## config.mk

```make
export PLATFORM = ihp-sg13g2
export DESIGN_NAME = mem_bus_arbiter
export DESIGN_NICKNAME = d
export VERILOG_FILES = /design/src/rtl/mem_bus_arbiter.sv
export SDC_FILE = /design/constraint.sdc
export NUM_CORES = 1
export LEC_CHECK = 0
export ABC_CLOCK_PERIOD_IN_PS = 2650
export BUFFER_PORTS_ARGS = -buffer_cell sg13g2_buf_2
export CAP_MARGIN = 20
export CORE_AREA = 20 20 83 86
export DETAILED_ROUTE_END_ITERATION = 7
export DIE_AREA = 0 0 103 106
export PLACE_DENSITY = 0.66
export SLEW_MARGIN = 5
export SYNTH_ARGS = -nofsm -noshare
export SYNTH_HDL_FRONTEND = slang
export SYNTH_SLANG_ARGS = --single-unit
```

## constraint.sdc

```tcl
create_clock -name clock -period 2.65 [get_ports clock]
set_input_delay 0.3975 -clock clock [delete_from_list [all_inputs] [get_ports clock]]
set_output_delay 0.3975 -clock clock [all_outputs]
set_load 0.05 [all_outputs]
```

## src/rtl/mem_bus_arbiter.sv

```systemverilog
// mem_bus_arbiter: shares one single-port memory between two masters. Grants are registered and bursts are bounded.
// Define ARB_ROUND_ROBIN_EN for a round-robin tie-break in IDLE. Without it, port 0 has fixed priority.
module mem_bus_arbiter #(
  parameter int AW        = 8,
  parameter int DW        = 8,
  parameter int MAX_BURST = 4
) (
  input  logic          clock,
  input  logic          reset,
  input  logic          req0,
  input  logic          we0,
  input  logic [AW-1:0] addr0,
  input  logic [DW-1:0] wdata0,
  output logic          gnt0,
  output logic          rvalid0,
  input  logic          req1,
  input  logic          we1,
  input  logic [AW-1:0] addr1,
  input  logic [DW-1:0] wdata1,
  output logic          gnt1,
  output logic          rvalid1,
  output logic [DW-1:0] rdata,
  output logic          mem_we,
  output logic [AW-1:0] mem_address,
  output logic [DW-1:0] mem_wdata,
  input  logic [DW-1:0] mem_rdata
);

  localparam int CW = $clog2(MAX_BURST + 1);

  typedef enum logic [1:0] {IDLE, OWN0, OWN1} state_t;

  state_t        state, state_nxt;
  logic [CW-1:0] burst_cnt, burst_nxt, cnt_inc;
  logic          last_owner, last_nxt;
  logic          xfer0, xfer1;
  logic          tie_pick1;
  logic          sel1;

`ifdef ARB_ROUND_ROBIN_EN
  assign tie_pick1 = ~last_owner;
`else
  assign tie_pick1 = 1'b0;
`endif

  assign gnt0  = (state == OWN0);
  assign gnt1  = (state == OWN1);
  assign xfer0 = req0 & gnt0;
  assign xfer1 = req1 & gnt1;

  // With no owner, the address/data mux parks on whichever port held the bus last.
  assign sel1        = gnt1 | ((state == IDLE) & last_owner);
  assign mem_address = sel1 ? addr1 : addr0;
  assign mem_wdata   = sel1 ? wdata1 : wdata0;
  assign mem_we      = (xfer0 & we0) | (xfer1 & we1);
  assign rdata       = mem_rdata;

  assign cnt_inc = (burst_cnt == CW'(MAX_BURST)) ? burst_cnt : burst_cnt + CW'(1);

  always_comb begin
    state_nxt = state;
    burst_nxt = burst_cnt;
    last_nxt  = last_owner;
    case (state)
      IDLE: begin
        burst_nxt = '0;
        if (req0 && req1) state_nxt = tie_pick1 ? OWN1 : OWN0;
        else if (req0)    state_nxt = OWN0;
        else if (req1)    state_nxt = OWN1;
      end
      OWN0: begin
        if (!req0) begin
          state_nxt = req1 ? OWN1 : IDLE;
          burst_nxt = '0;
        end else if (req1 && (cnt_inc == CW'(MAX_BURST))) begin
          state_nxt = OWN1;
          burst_nxt = '0;
        end else begin
          burst_nxt = cnt_inc;
        end
      end
      OWN1: begin
        if (!req1) begin
          state_nxt = req0 ? OWN0 : IDLE;
          burst_nxt = '0;
        end else if (req0 && (cnt_inc == CW'(MAX_BURST))) begin
          state_nxt = OWN0;
          burst_nxt = '0;
        end else begin
          burst_nxt = cnt_inc;
        end
      end
      default: begin
        state_nxt = IDLE;
        burst_nxt = '0;
      end
    endcase
    if ((state_nxt == OWN0) && (state != OWN0)) last_nxt = 1'b0;
    if ((state_nxt == OWN1) && (state != OWN1)) last_nxt = 1'b1;
  end

  always_ff @(posedge clock or negedge reset) begin
    if (!reset) begin
      state      <= IDLE;
      burst_cnt  <= '0;
      last_owner <= 1'b1;
      rvalid0    <= 1'b0;
      rvalid1    <= 1'b0;
    end else begin
      state      <= state_nxt;
      burst_cnt  <= burst_nxt;
      last_owner <= last_nxt;
      // The strobe follows the issuing port, even if ownership moves on this edge.
      rvalid0    <= xfer0 & ~we0;
      rvalid1    <= xfer1 & ~we1;
    end
  end

endmodule

```

==> summary.txt, run 1 <==
GRT
  – Remaining global-route overflow: 0
  – Initial antenna violation count: 0
  – Via count of the first global-routing pass: around 700
  – First-pass GRT wire length: 5130 um
  – Pin count of the biggest net entering global routing: 9
  – Global-route total usage across every layer: under 10%

Critical path
  – Worst path top cell family by delay: buffers and inverters
  – Worst Setup Start Kind: flop
  – Cell count of the worst reg-to-reg path: 4
  – Worst reg2reg startpoint: burst_cnt[1]
  – Largest incremental delay on the critical path: 0.29 ns
  – Number of buffer and inverter stages on the critical path: 3
  – Cell-by-cell trace of the critical path: inv_4 -> a21oi_2 -> buf_1 -> mux2_1 -> buf_2
  – Reg2reg setup slack: about 1.6 ns
  – Endpoint required time on the critical path: about 2.3 ns
  – Critical Path AT: about 1.2 ns
  – Stages on the worst setup path: 5
  – Crit path capture type: primary output
  – Critical path peak fanout: 8
  – CP max stage cell: sg13g2_dfrbpq_1
  – Worst Setup Path Type: reg -> out
  – Critical R2R Capture: state[1]

Placement
  – Placed cell area: around 0.0016 sq mm
  – GP Congestion: about 0.59
  – Port buffer count: 58
  – Placed wire-length estimate after detailed placement: 3100 um

Floorplan
  – # IOs: 75
  – Die Ht: ~110 um
  – Total die area: around 0.011 sq mm
  – # rows: 16
  – Tap cell count: 0
  – Width of the chip: approximately 100 um
  – Core Area: about 0.0038 sq mm
  – Initial core utilization: between 30% and 40%

Worst hold path
  – WHS Endpoint: last_owner
  – Count of cells along the worst hold path: 2
  – Hold/Removal Path Class: reg -> reg
  – Min-delay src: last_owner

Clocking
  – Number of buffers created by CTS: 3
  – Root Buffer Master: sg13g2_buf_2
  – Number of clock sinks: 8
  – Max Root-Sink Buffers: 2
  – # resized after CTS: 0
  – Source-to-sink clock delay at the later pin of the worst-skew pair: 0.15 ns
  – Number of H-tree branching levels: 1
  – Post-CTS setup-driven buffer insertion count: 0
  – TritonCTS clock tree: built
  – Post-CTS Hold Buffers: 0
  – Post-CTS clock slew at the launch and capture registers of the worst setup and hold paths: 0.05 ns

STA
  – Maximum achievable frequency: roughly 640 MHz
  – Number of max-slew violations in the final report: 0
  – Normalized max-slew margin: between 90 and 100%
  – Final Hold Viols: 0
  – Setup tns final: 0 ns
  – Slew at the pin with the worst max-slew slack: 0.218 ns
  – Final worst-path cycle share: roughly 59%
  – Count of endpoints failing setup in the final report: 0
  – Minimum clock period after layout: approximately 1.6 ns
  – Worst clock skew on the final layout: 0.000683 ns
  – Setup repair after global routing missed its margin: false
  – Number of max-fanout violations in the final report: 0

Detailed routing
  – DRC errors left: 0
  – Vias per cell: roughly 5.6
  – First-pass DRT Iterations: 2
  – Total detailed-routing wirelength: 3500 um
  – Routed wirelength normalized by instance count: around 28 um
  – Total number of vias: ~700
  – Routed Antenna Nets: 0
  – Initial DRC Count: a little under 70

Layout
  – Multi-input logic area: between 600 and 700 sq um
  – Fillers: ~240
  – Number of antenna diodes: 0
  – Net count, final: 172
  – Synthesis-to-finish area growth: 42.3%
  – Register cell area after layout: between 300 and 400 sq um
  – Share of post-route cells with drive strength above 1: 53.2%
  – Final instance area: 0.00164 sq mm

Power
  – Clock network fraction of total power: about an eighth
  – Design Power: around 0.0004 W
  – Combinational fraction of design power: between 40 and 50%
  – Switching Share: approximately 34%
  – Power dissipated by switching net loads: around 0.00014 W
  – Total leakage power: 143 nW
  – Part of the total power dissipated in sequential elements: 45.1%
  – Int Pwr: approximately 0.00026 W
  – Power density normalized to cell area: between 200 and 250 mW/mm^2
  – IR drop worst, VDD: 992 uV

Yosys
  – Most common cell in the netlist: sg13g2_mux2_1
  – Area share of the largest cell type after synthesis: 34.1%
  – Leading post-synthesis cells by instance count: 18 x sg13g2_mux2_1, 8 x sg13g2_buf_1, 8 x sg13g2_dfrbpq_1
  – Most used flip-flop cell after synthesis: sg13g2_dfrbpq_1
  – FF+latch count, synth: 8
  – Warnings, synthesis: 1
  – Area contributors post-synth: sg13g2_dfrbpq_1 34%, sg13g2_mux2_1 28%, sg13g2_buf_1 5.0%
  – Library cell occupying the most area in the post-synthesis netlist: sg13g2_dfrbpq_1
  – Synthesized area per cell: roughly 16 sq um
  – Cells after Synth: 70
  – Syn_nets: 116
  – Count of cell types in the netlist: 21
  – Seq/Total Area, Yosys: 34.1%
  – Post-Synthesis Cell Area: ~0.0012 sq mm

Run status
  – Run status: complete, no violations

Job
  – Number of max-capacitance violations reported: 0
[layout make-up]
cell class / instances / area share [%]
multi-input cells: 47 / 38.7
repair buffers: 60 / 33.0
flip-flops and latches: 8 / 23.9
inverters: 6 / 2.66
clock buffers: 3 / 1.66
[flip-flops by register name, indices dropped and copies added, names as in the netlist]
name        count
burst_cnt       3
last_owner      1
rvalid0         1
rvalid1         1
state           2
[power by group through the flow]
| stage | sequential, W | combinational [W] | clock (W) |
|---|---|---|---|
| after detailed placement | 0.000183 | 0.000173 | 0 |
| after global routing | 0.000182 | 0.000183 | 0.0000524 |
| after CTS | 0.000181 | 0.000173 | 0.0000483 |
| after global placement | 0.000183 | 0.000170 | 0 |
| after floorplan | 0.000183 | 0.000132 | 0 |
| final | 0.000181 | 0.000172 | 0.0000477 |
[logic make-up (layout without fill, tap and decap cells)]
| family | Yosys count | count (layout) | share of synthesized area (%) |
|---|---|---|---|
| AOI/OAI and AO/OA | 9 | 9 | 8.98 |
| xor gates and xnor gates | 1 | 1 | 1.26 |
| buffers and inverters | 15 | 69 | 10.9 |
| DFF | 8 | 8 | 34.1 |
| muxes | 18 | 18 | 28.4 |
| and+or+nand+nor | 19 | 19 | 16.4 |
[per-stage QoR]
stage                     utilization [%]  hold slack (ns)  setup slack, ns  std cells
after floorplan                         -            0.299            0.997         70
after global placement               42.6            0.319             1.31        121
after detailed placement             42.6            0.326             1.26        121
after CTS                            43.4            0.340             1.08        124
after global routing                 43.4            0.369            0.990        124
final                                43.4            0.339             1.10        124
[worst max path at each step]
stage | slack, ns | startpoint | to
after global placement | 1.31 | state[1] | mem_wdata[5]
after floorplan | 1.0 | state[0] | mem_we
final | 1.10 | state[1] | mem_wdata[2]
after global routing | 0.99 | state[1] | mem_wdata[2]
after detailed placement | 1.26 | state[1] | mem_wdata[2]
after CTS | 1.08 | state[1] | mem_wdata[2]
[worst reg2reg max path, stage by stage, from the launching register on]
cell,delay (ns)
sg13g2_dfrbpq_1,0.25
sg13g2_nor2_1,0.08
sg13g2_a22oi_1,0.20
sg13g2_mux2_1,0.21
sg13g2_a221oi_1,0.17
[placed cells by master, fill, tap and decap left out]
| cell | count |
|---|---|
| sg13g2_buf_2 | 61 |
| sg13g2_a221oi_1 | 2 |
| sg13g2_nor4_1 | 3 |
| sg13g2_inv_4 | 2 |
| sg13g2_and3_1 | 1 |
| sg13g2_mux2_1 | 18 |
| sg13g2_and4_2 | 1 |
| sg13g2_xnor2_1 | 1 |
| sg13g2_nor2_1 | 5 |
| sg13g2_buf_1 | 2 |
| sg13g2_nor3_1 | 2 |
| sg13g2_a21oi_2 | 1 |
| sg13g2_nor2b_1 | 2 |
| sg13g2_o21ai_1 | 1 |
| sg13g2_a21oi_1 | 2 |
| sg13g2_nand2_1 | 2 |
| sg13g2_nor4_2 | 1 |
| sg13g2_dfrbpq_1 | 8 |
| sg13g2_a22oi_1 | 3 |
| sg13g2_inv_1 | 4 |
| sg13g2_nand3_1 | 2 |
[metal layers]
layer / routed length [um] / GRT usage (%)
Metal4: 13 / 0.138
Metal3: 1430 / 6.22
Metal2: 2060 / 12.3
Metal5: 0 / 0
(Power assumes the default switching activity.)
==> run 2, diff against run 1 <==
--- a/config.mk
+++ b/config.mk
@@ -5,13 +5,13 @@
 export SDC_FILE = /design/constraint.sdc
 export NUM_CORES = 1
 export LEC_CHECK = 0
-export ABC_CLOCK_PERIOD_IN_PS = 2650
+export ABC_CLOCK_PERIOD_IN_PS = 1300
 export BUFFER_PORTS_ARGS = -buffer_cell sg13g2_buf_2
 export CAP_MARGIN = 20
 export CORE_AREA = 20 20 83 86
 export DETAILED_ROUTE_END_ITERATION = 7
 export DIE_AREA = 0 0 103 106
-export PLACE_DENSITY = 0.66
+export PLACE_DENSITY = 0.68
 export SLEW_MARGIN = 5
 export SYNTH_ARGS = -nofsm -noshare
 export SYNTH_HDL_FRONTEND = slang
==> constraint.sdc (replaced) <==
create_clock -name clock -period 1.3 [get_ports clock]
set_input_delay 0.195 -clock clock [delete_from_list [all_inputs] [get_ports clock]]
set_output_delay 0.195 -clock clock [all_outputs]
set_load 0.05 [all_outputs]
==> run 2 against run 1 <==
Net effect: die area stayed put; total power is 110% higher; via count is 0.72% lower; critical path type unchanged; critical endpoint is now mem_wdata[7].
==> summary.txt, run 2 (synthesis gave the netlist of run 1 again) <==
Worst hold path
  – WHS Endpoint: rvalid0
  – Count of cells along the worst hold path: 2 (unchanged)
  – Min-delay src: we0
  – Hold/Removal Path Class: in -> reg

Clocking
  – Max Root-Sink Buffers: 2 (unchanged)
  – Root Buffer Master: sg13g2_buf_2
  – Source-to-sink clock delay at the later pin of the worst-skew pair: 0.15 ns (about the same)
  – Number of clock sinks: 8 (unchanged)
  – Number of H-tree branching levels: 1 (unchanged)
  – Number of buffers created by CTS: 3 (unchanged)
  – TritonCTS clock tree: built
  – Post-CTS Hold Buffers: 0 (unchanged)
  – Post-CTS clock slew at the launch and capture registers of the worst setup and hold paths: 0.05 ns (about the same)

Layout
  – Most used cells in the layout excluding fill and tap cells: 61 x sg13g2_buf_2, 18 x sg13g2_mux2_1, 8 x sg13g2_dfrbpq_1
  – Net count, final: 177 (+2.9%)
  – Biggest register: burst_cnt
  – Number of antenna diodes: 0 (unchanged)
  – Commonest non-fill, non-tap cell in the layout: sg13g2_buf_2
  – Synthesis-to-finish area growth: 47.8%
  – Top flop regs: burst_cnt x3, state x2
  – Max FFs per register: 3 (unchanged)
  – Share of post-route cells with drive strength above 1: 53.5% (+0.26 points)

Critical path
  – Endpoint required time on the critical path: 1.11 ns (-1.14 ns)
  – Worst Setup Path Type: reg -> out
  – CP max stage cell: sg13g2_dfrbpq_1
  – Largest incremental delay on the critical path: 0.22 ns (-0.07 ns)
  – Critical path peak fanout: 7 (-1)
  – Worst reg2reg startpoint: burst_cnt[1]
  – Critical R2R Capture: state[1]
  – Cell-by-cell trace of the critical path: inv_4 -> a21oi_2 -> buf_1 -> mux2_1 -> buf_2
  – Reg2reg setup slack: 0.30 ns (-1.28 ns)
  – Cell count of the worst reg-to-reg path: 4 (unchanged)
  – Critical Path AT: 1.03 ns (-0.12 ns)
  – Worst Setup Start Kind: flop
  – Crit path capture type: primary output

Detailed routing
  – Vias per cell: 5.36 (-4.6%)
  – Routed wirelength normalized by instance count: 27.0 um (-4.1%)
  – Total detailed-routing wirelength: 3490 um (-0.23%)
  – Routed Antenna Nets: 0 (unchanged)
  – DRC errors left: 0 (unchanged)
  – Total number of vias: 691 (-0.72%)
  – Initial DRC Count: 39 (-43%)
  – First-pass DRT Iterations: 4 (+2)

Power
  – Part of the total power dissipated in sequential elements: 43.6% (-1.5 points)
  – Combinational fraction of design power: 44.8% (+1.8 points)
  – Total leakage power: 139 nW (-2.6%)
  – Power density normalized to cell area: 492 mW/mm^2 (+100%)
  – Switching Share: 33.4% (-0.48 points)
  – Power dissipated by switching net loads: 0.000279 W (+110%)
  – Int Pwr: 0.000556 W (+110%)
  – Design Power: 0.000836 W (+110%)
  – Clock network fraction of total power: 11.5% (-0.4 points)
  – IR drop worst, VDD: 2150 uV (+120%)

GRT
  – Pin count of the biggest net entering global routing: 9 (unchanged)
  – Remaining global-route overflow: 0 (unchanged)
  – First-pass GRT wire length: 4980 um (-2.8%)
  – Via count of the first global-routing pass: 700 (-1.5%)
  – Initial antenna violation count: 0 (unchanged)
  – Global-route total usage across every layer: 4.23% (-0.19 points)

STA
  – Number of max-slew violations in the final report: 0 (unchanged)
  – Number of max-fanout violations in the final report: 0 (unchanged)
  – Final Hold Viols: 0 (unchanged)
  – Normalized max-slew margin: 91.8% (+0.49 points)
  – Slew at the pin with the worst max-slew slack: 0.206 ns (-0.0122 ns)
  – Minimum clock period after layout: approximately 1.2 ns
  – Worst clock skew on the final layout: 0.00183 ns (+0.00114 ns)
  – Count of endpoints failing setup in the final report: 0 (unchanged)
  – Final worst-path cycle share: between 90% and 100%
  – Setup tns final: 0 ns (unchanged)
  – Maximum achievable frequency: around 810 MHz

Placement
  – Placed wire-length estimate after detailed placement: 3090 um (-0.51%)
  – Port buffer count: 58 (unchanged)
  – GP Congestion: 0.606 (+3.5%)

Floorplan
  – Tap cell count: 0 (unchanged)
  – # rows: 16 (unchanged)
  – Total die area: 0.0109 sq mm (unchanged)
  – # IOs: 75 (unchanged)
  – Width of the chip: 103 um (unchanged)
  – Initial core utilization: 30.5% (unchanged)
  – Core Area: 0.00377 sq mm (unchanged)
  – Die Ht: 106 um (unchanged)

Run status
  – Run status: complete, no violations

Job
  – Number of max-capacitance violations reported: 0 (unchanged)
-- run 2: cell count changes in the layout (fill, tap and decap cells not counted) --
cell           before  now
sg13g2_buf_1        2    5
sg13g2_buf_4        0    1
sg13g2_buf_8        0    1
sg13g2_nor2_1       5    4
sg13g2_nor2_2       0    1
-- run 2: critical path: cells and delay by family, from the launching register on --
family / cells / cell delay, ns
mux: 1 / 0.18
buf+inv: 3 / 0.34
flops: 1 / 0.22
compound gates: 1 / 0.15
-- run 2: area by class of cell --
cell class	instances	area, sq um
clock buffer	3	27.2
multi-input combinational	47	637
timing repair buffer	65	601
inverter	6	43.5
fill	240	2070
sequential	8	392
-- run 2: per-layer routing --
layer / global-route usage, % / vias up / routed length [um] / share of wire, %
Metal1: - / 372 / - / -
Metal2: 10.7 / 304 / 1830 / 52
Metal3: 6.71 / 15 / 1640 / 47
Metal4: 0.138 / 0 / 27 / 0.77
Metal5: 0 / - / 0 / 0
-- run 2: stage by stage --
step	setup WS (ns)	hold slack [ns]	util, %	cell area, sq um	instances
floorplan	0.0510	0.251	-	1150	70
global placement	0.228	0.300	43.3	1630	123
detailed placement	0.198	0.312	43.3	1630	123
CTS	0.0247	0.171	44.0	1660	126
global route	-0.00967	0.169	45.0	1700	129
finish	0.0707	0.173	45.0	1700	129
-- run 2: timing repair --
action,CTS,global route
endpoints found under the setup margin,0,12
gates resized for setup,0,3
hold endpoints to repair,0,0
setup buffers,0,3
-- run 2: how the worst max path moves through the flow --
stage | startpoint | endpoint | slack (ns)
3_5_place_dp | state[1] | mem_wdata[0] | 0.20
2_1_floorplan | state[1] | mem_we | 0.05
3_3_place_gp | state[1] | mem_wdata[6] | 0.23
6_report | state[1] | mem_wdata[7] | 0.07
4_1_cts | state[1] | mem_wdata[0] | 0.02
5_1_grt | state[1] | mem_wdata[7] | -0.01
-- run 2: power groups by stage --
stage	sequential [W]	combinational, W	clock [W]
after floorplan	0.000374	0.000271	0
after global routing	0.000365	0.000396	0.000108
final	0.000365	0.000375	0.0000965
after global placement	0.000368	0.000357	0
after detailed placement	0.000369	0.000363	0
after CTS	0.000364	0.000364	0.0000981
==> run 3, diff against run 2 <==
--- a/config.mk
+++ b/config.mk
@@ -8,9 +8,9 @@
 export ABC_CLOCK_PERIOD_IN_PS = 1300
 export BUFFER_PORTS_ARGS = -buffer_cell sg13g2_buf_2
 export CAP_MARGIN = 20
-export CORE_AREA = 20 20 83 86
+export CORE_AREA = 25 25 88 91
 export DETAILED_ROUTE_END_ITERATION = 7
-export DIE_AREA = 0 0 103 106
+export DIE_AREA = 0 0 113 116
 export PLACE_DENSITY = 0.68
 export SLEW_MARGIN = 5
 export SYNTH_ARGS = -nofsm -noshare
==> run 3 against run 2 <==
Net effect: die area is 20% higher; core utilization is 3.9 points lower; critical path depth is 1 lower; first-iteration DRC count is 7.7% lower.
==> summary.txt, run 3 (synthesis gave the netlist of run 1 again) <==
Run status
  – Run status: complete, no violations

STA
  – Count of endpoints failing setup in the final report: 0 (unchanged)
  – Normalized max-slew margin: 91.3% (-0.45 points)
  – Number of max-fanout violations in the final report: 0 (unchanged)
  – Final worst-path cycle share: 92.5% (-2.0 points)
  – Setup tns final: 0 ns (unchanged)
  – Final worst-path setup slack: 0.0969 ns (+0.0262 ns)
  – Maximum achievable frequency: 831 MHz (+2.2%)
  – Number of max-slew violations in the final report: 0 (unchanged)
  – Final Hold Viols: 0 (unchanged)
  – Slew at the pin with the worst max-slew slack: 0.217 ns (+0.0112 ns)
  – Minimum clock period after layout: 1.20 ns (-0.0262 ns)
  – Worst clock skew on the final layout: 0.00147 ns (-0.000353 ns)
  – Setup repair after global routing missed its margin: false

Detailed routing
  – Routed wirelength normalized by instance count: 29.3 um (+8.4%)
  – Metal4 routed WL: 9 um (-67%)
  – Routed Antenna Nets: 0 (unchanged)
  – Total number of vias: 727 (+5.2%)
  – Total detailed-routing wirelength: 3660 um (+5.0%)
  – Initial DRC Count: 36 (-7.7%)
  – Vias per cell: 5.82 (+8.6%)
  – WL Metal3: 2390 um (+46%)
  – First-pass DRT Iterations: 4 (unchanged)
  – Detailed-routing wirelength on Metal2: 1270 um (-31%)
  – DRC errors left: 0 (unchanged)

Power
  – Total leakage power: 157 nW (+13%)
  – Power density normalized to cell area: 495 mW/mm^2 (+0.70%)
  – IR drop worst, VDD: 3450 uV (+60%)

Layout
  – Commonest non-fill, non-tap cell in the layout: sg13g2_buf_2
  – Number of antenna diodes: 0 (unchanged)
  – Share of post-route cells with drive strength above 1: 55.2% (+1.7 points)
  – Net count, final: 173 (-2.3%)
  – Synthesis-to-finish area growth: 43.5%
  – Biggest register: burst_cnt
  – Max FFs per register: 3 (unchanged)
  – Top flop regs: burst_cnt x3, state x2
  – Fillers: 263 (+9.6%)
  – Most used cells in the layout excluding fill and tap cells: 63 x sg13g2_buf_2, 18 x sg13g2_mux2_1, 8 x sg13g2_dfrbpq_1

GRT
  – Pin count of the biggest net entering global routing: 9 (unchanged)
  – Initial antenna violation count: 0 (unchanged)
  – Via count of the first global-routing pass: 742 (+6.0%)
  – Remaining global-route overflow: 0 (unchanged)
  – Global-route total usage across every layer: 3.64% (-0.59 points)
  – First-pass GRT wire length: 5190 um (+4.2%)

Clocking
  – Root Buffer Master: sg13g2_buf_2
  – Number of H-tree branching levels: 1 (unchanged)
  – Post-CTS setup-driven buffer insertion count: 0 (unchanged)
  – TritonCTS clock tree: built
  – # resized after CTS: 0 (unchanged)
  – Post-CTS clock slew at the launch and capture registers of the worst setup and hold paths: 0.04 ns (about the same)
  – Source-to-sink clock delay at the later pin of the worst-skew pair: 0.15 ns (about the same)
  – Max Root-Sink Buffers: 2 (unchanged)
  – Post-CTS Hold Buffers: 0 (unchanged)
  – Number of buffers created by CTS: 3 (unchanged)
  – Number of clock sinks: 8 (unchanged)

Worst hold path
  – Count of cells along the worst hold path: 2 (unchanged)
  – Hold/Removal Path Class: in -> reg

Job
  – Number of max-capacitance violations reported: 0 (unchanged)

Placement
  – Placed wire-length estimate after detailed placement: 3340 um (+8.1%)
  – Port buffer count: 58 (unchanged)
  – Place WS: 0.180 ns (-0.0178 ns)
  – GP Congestion: 0.644 (+6.4%)

Critical path
  – Endpoint required time on the critical path: 1.11 ns (about the same)
  – Cell count of the worst reg-to-reg path: 4 (unchanged)
  – Worst Setup Path Type: reg -> out
  – Critical path peak fanout: 8 (+1)
  – Critical Path AT: 1.01 ns (-0.02 ns)
  – Crit path capture type: primary output
  – Worst Setup Start Kind: flop

Floorplan
  – # rows: 17 (+1)
  – Total die area: 0.0131 sq mm (+20%)
  – Die Ht: 116 um (+9.4%)
  – # IOs: 75 (unchanged)
  – Tap cell count: 0 (unchanged)
  – Initial core utilization: 28.7% (-1.8 points)
  – Core Area: 0.00401 sq mm (+6.2%)
  – Width of the chip: 113 um (+9.7%)
==> run 3: cell types whose count changed in the layout (fill, tap and decap cells not counted) <==
cell,delta
sg13g2_buf_1,-4
sg13g2_buf_4,-1
sg13g2_buf_2,+2
sg13g2_buf_8,-1
==> run 3: routing by layer <==
metal,track usage [%],up-vias,part of all wire (%)
Metal5,0,-,0
Metal4,0,0,0.25
Metal3,8.23,8,65
Metal2,6.01,357,35
Metal1,-,362,-
==> run 3: through the flow <==
step	util, %	cells	hold slack, ns	cell area [sq um]	power [W]
after floorplan	-	70	0.251	1150	0.000645
after global placement	40.4	122	0.301	1620	0.000723
after detailed placement	40.4	122	0.300	1620	0.000728
after CTS	41.1	125	0.175	1650	0.000820
after global routing	41.2	125	0.164	1650	0.000855
final	41.2	125	0.180	1650	0.000817
==> run 3: worst max-delay path: stages, from the launching register on <==
cell and delay, ns:
sg13g2_dfrbpq_1 0.26, sg13g2_a21oi_2 0.11, sg13g2_buf_2 0.16, sg13g2_mux2_1 0.18
sg13g2_buf_2 0.14
==> run 3: final timing paths <==
check	from	end	slack, ns
setup / recovery	state[0]	mem_wdata[5]	0.1
hold / removal	we0	rvalid0	0.18
setup reg to reg	burst_cnt[0]	state[0]	0.29
hold reg to reg	state[1]	rvalid1	0.31
max in group asynchronous	reset	burst_cnt[0]	0.98
min in group asynchronous	reset	last_owner	0.30
==> run 3: area by class of cell <==
class	count	area (sq um)	share of cell area (%)
Timing Repair Buffer	61	552	33.4
Sequential cell	8	392	23.7
Clock buffer	3	27.2	1.65
Inverter	6	43.5	2.64
Multi-Input combinational cell	47	637	38.6
==> run 3: power breakdown <==
part           total [W]  switching (W)  internal (W)
Sequential      0.000367      0.0000140      0.000353
Combinational   0.000358       0.000213      0.000145
Clock          0.0000920      0.0000464     0.0000454
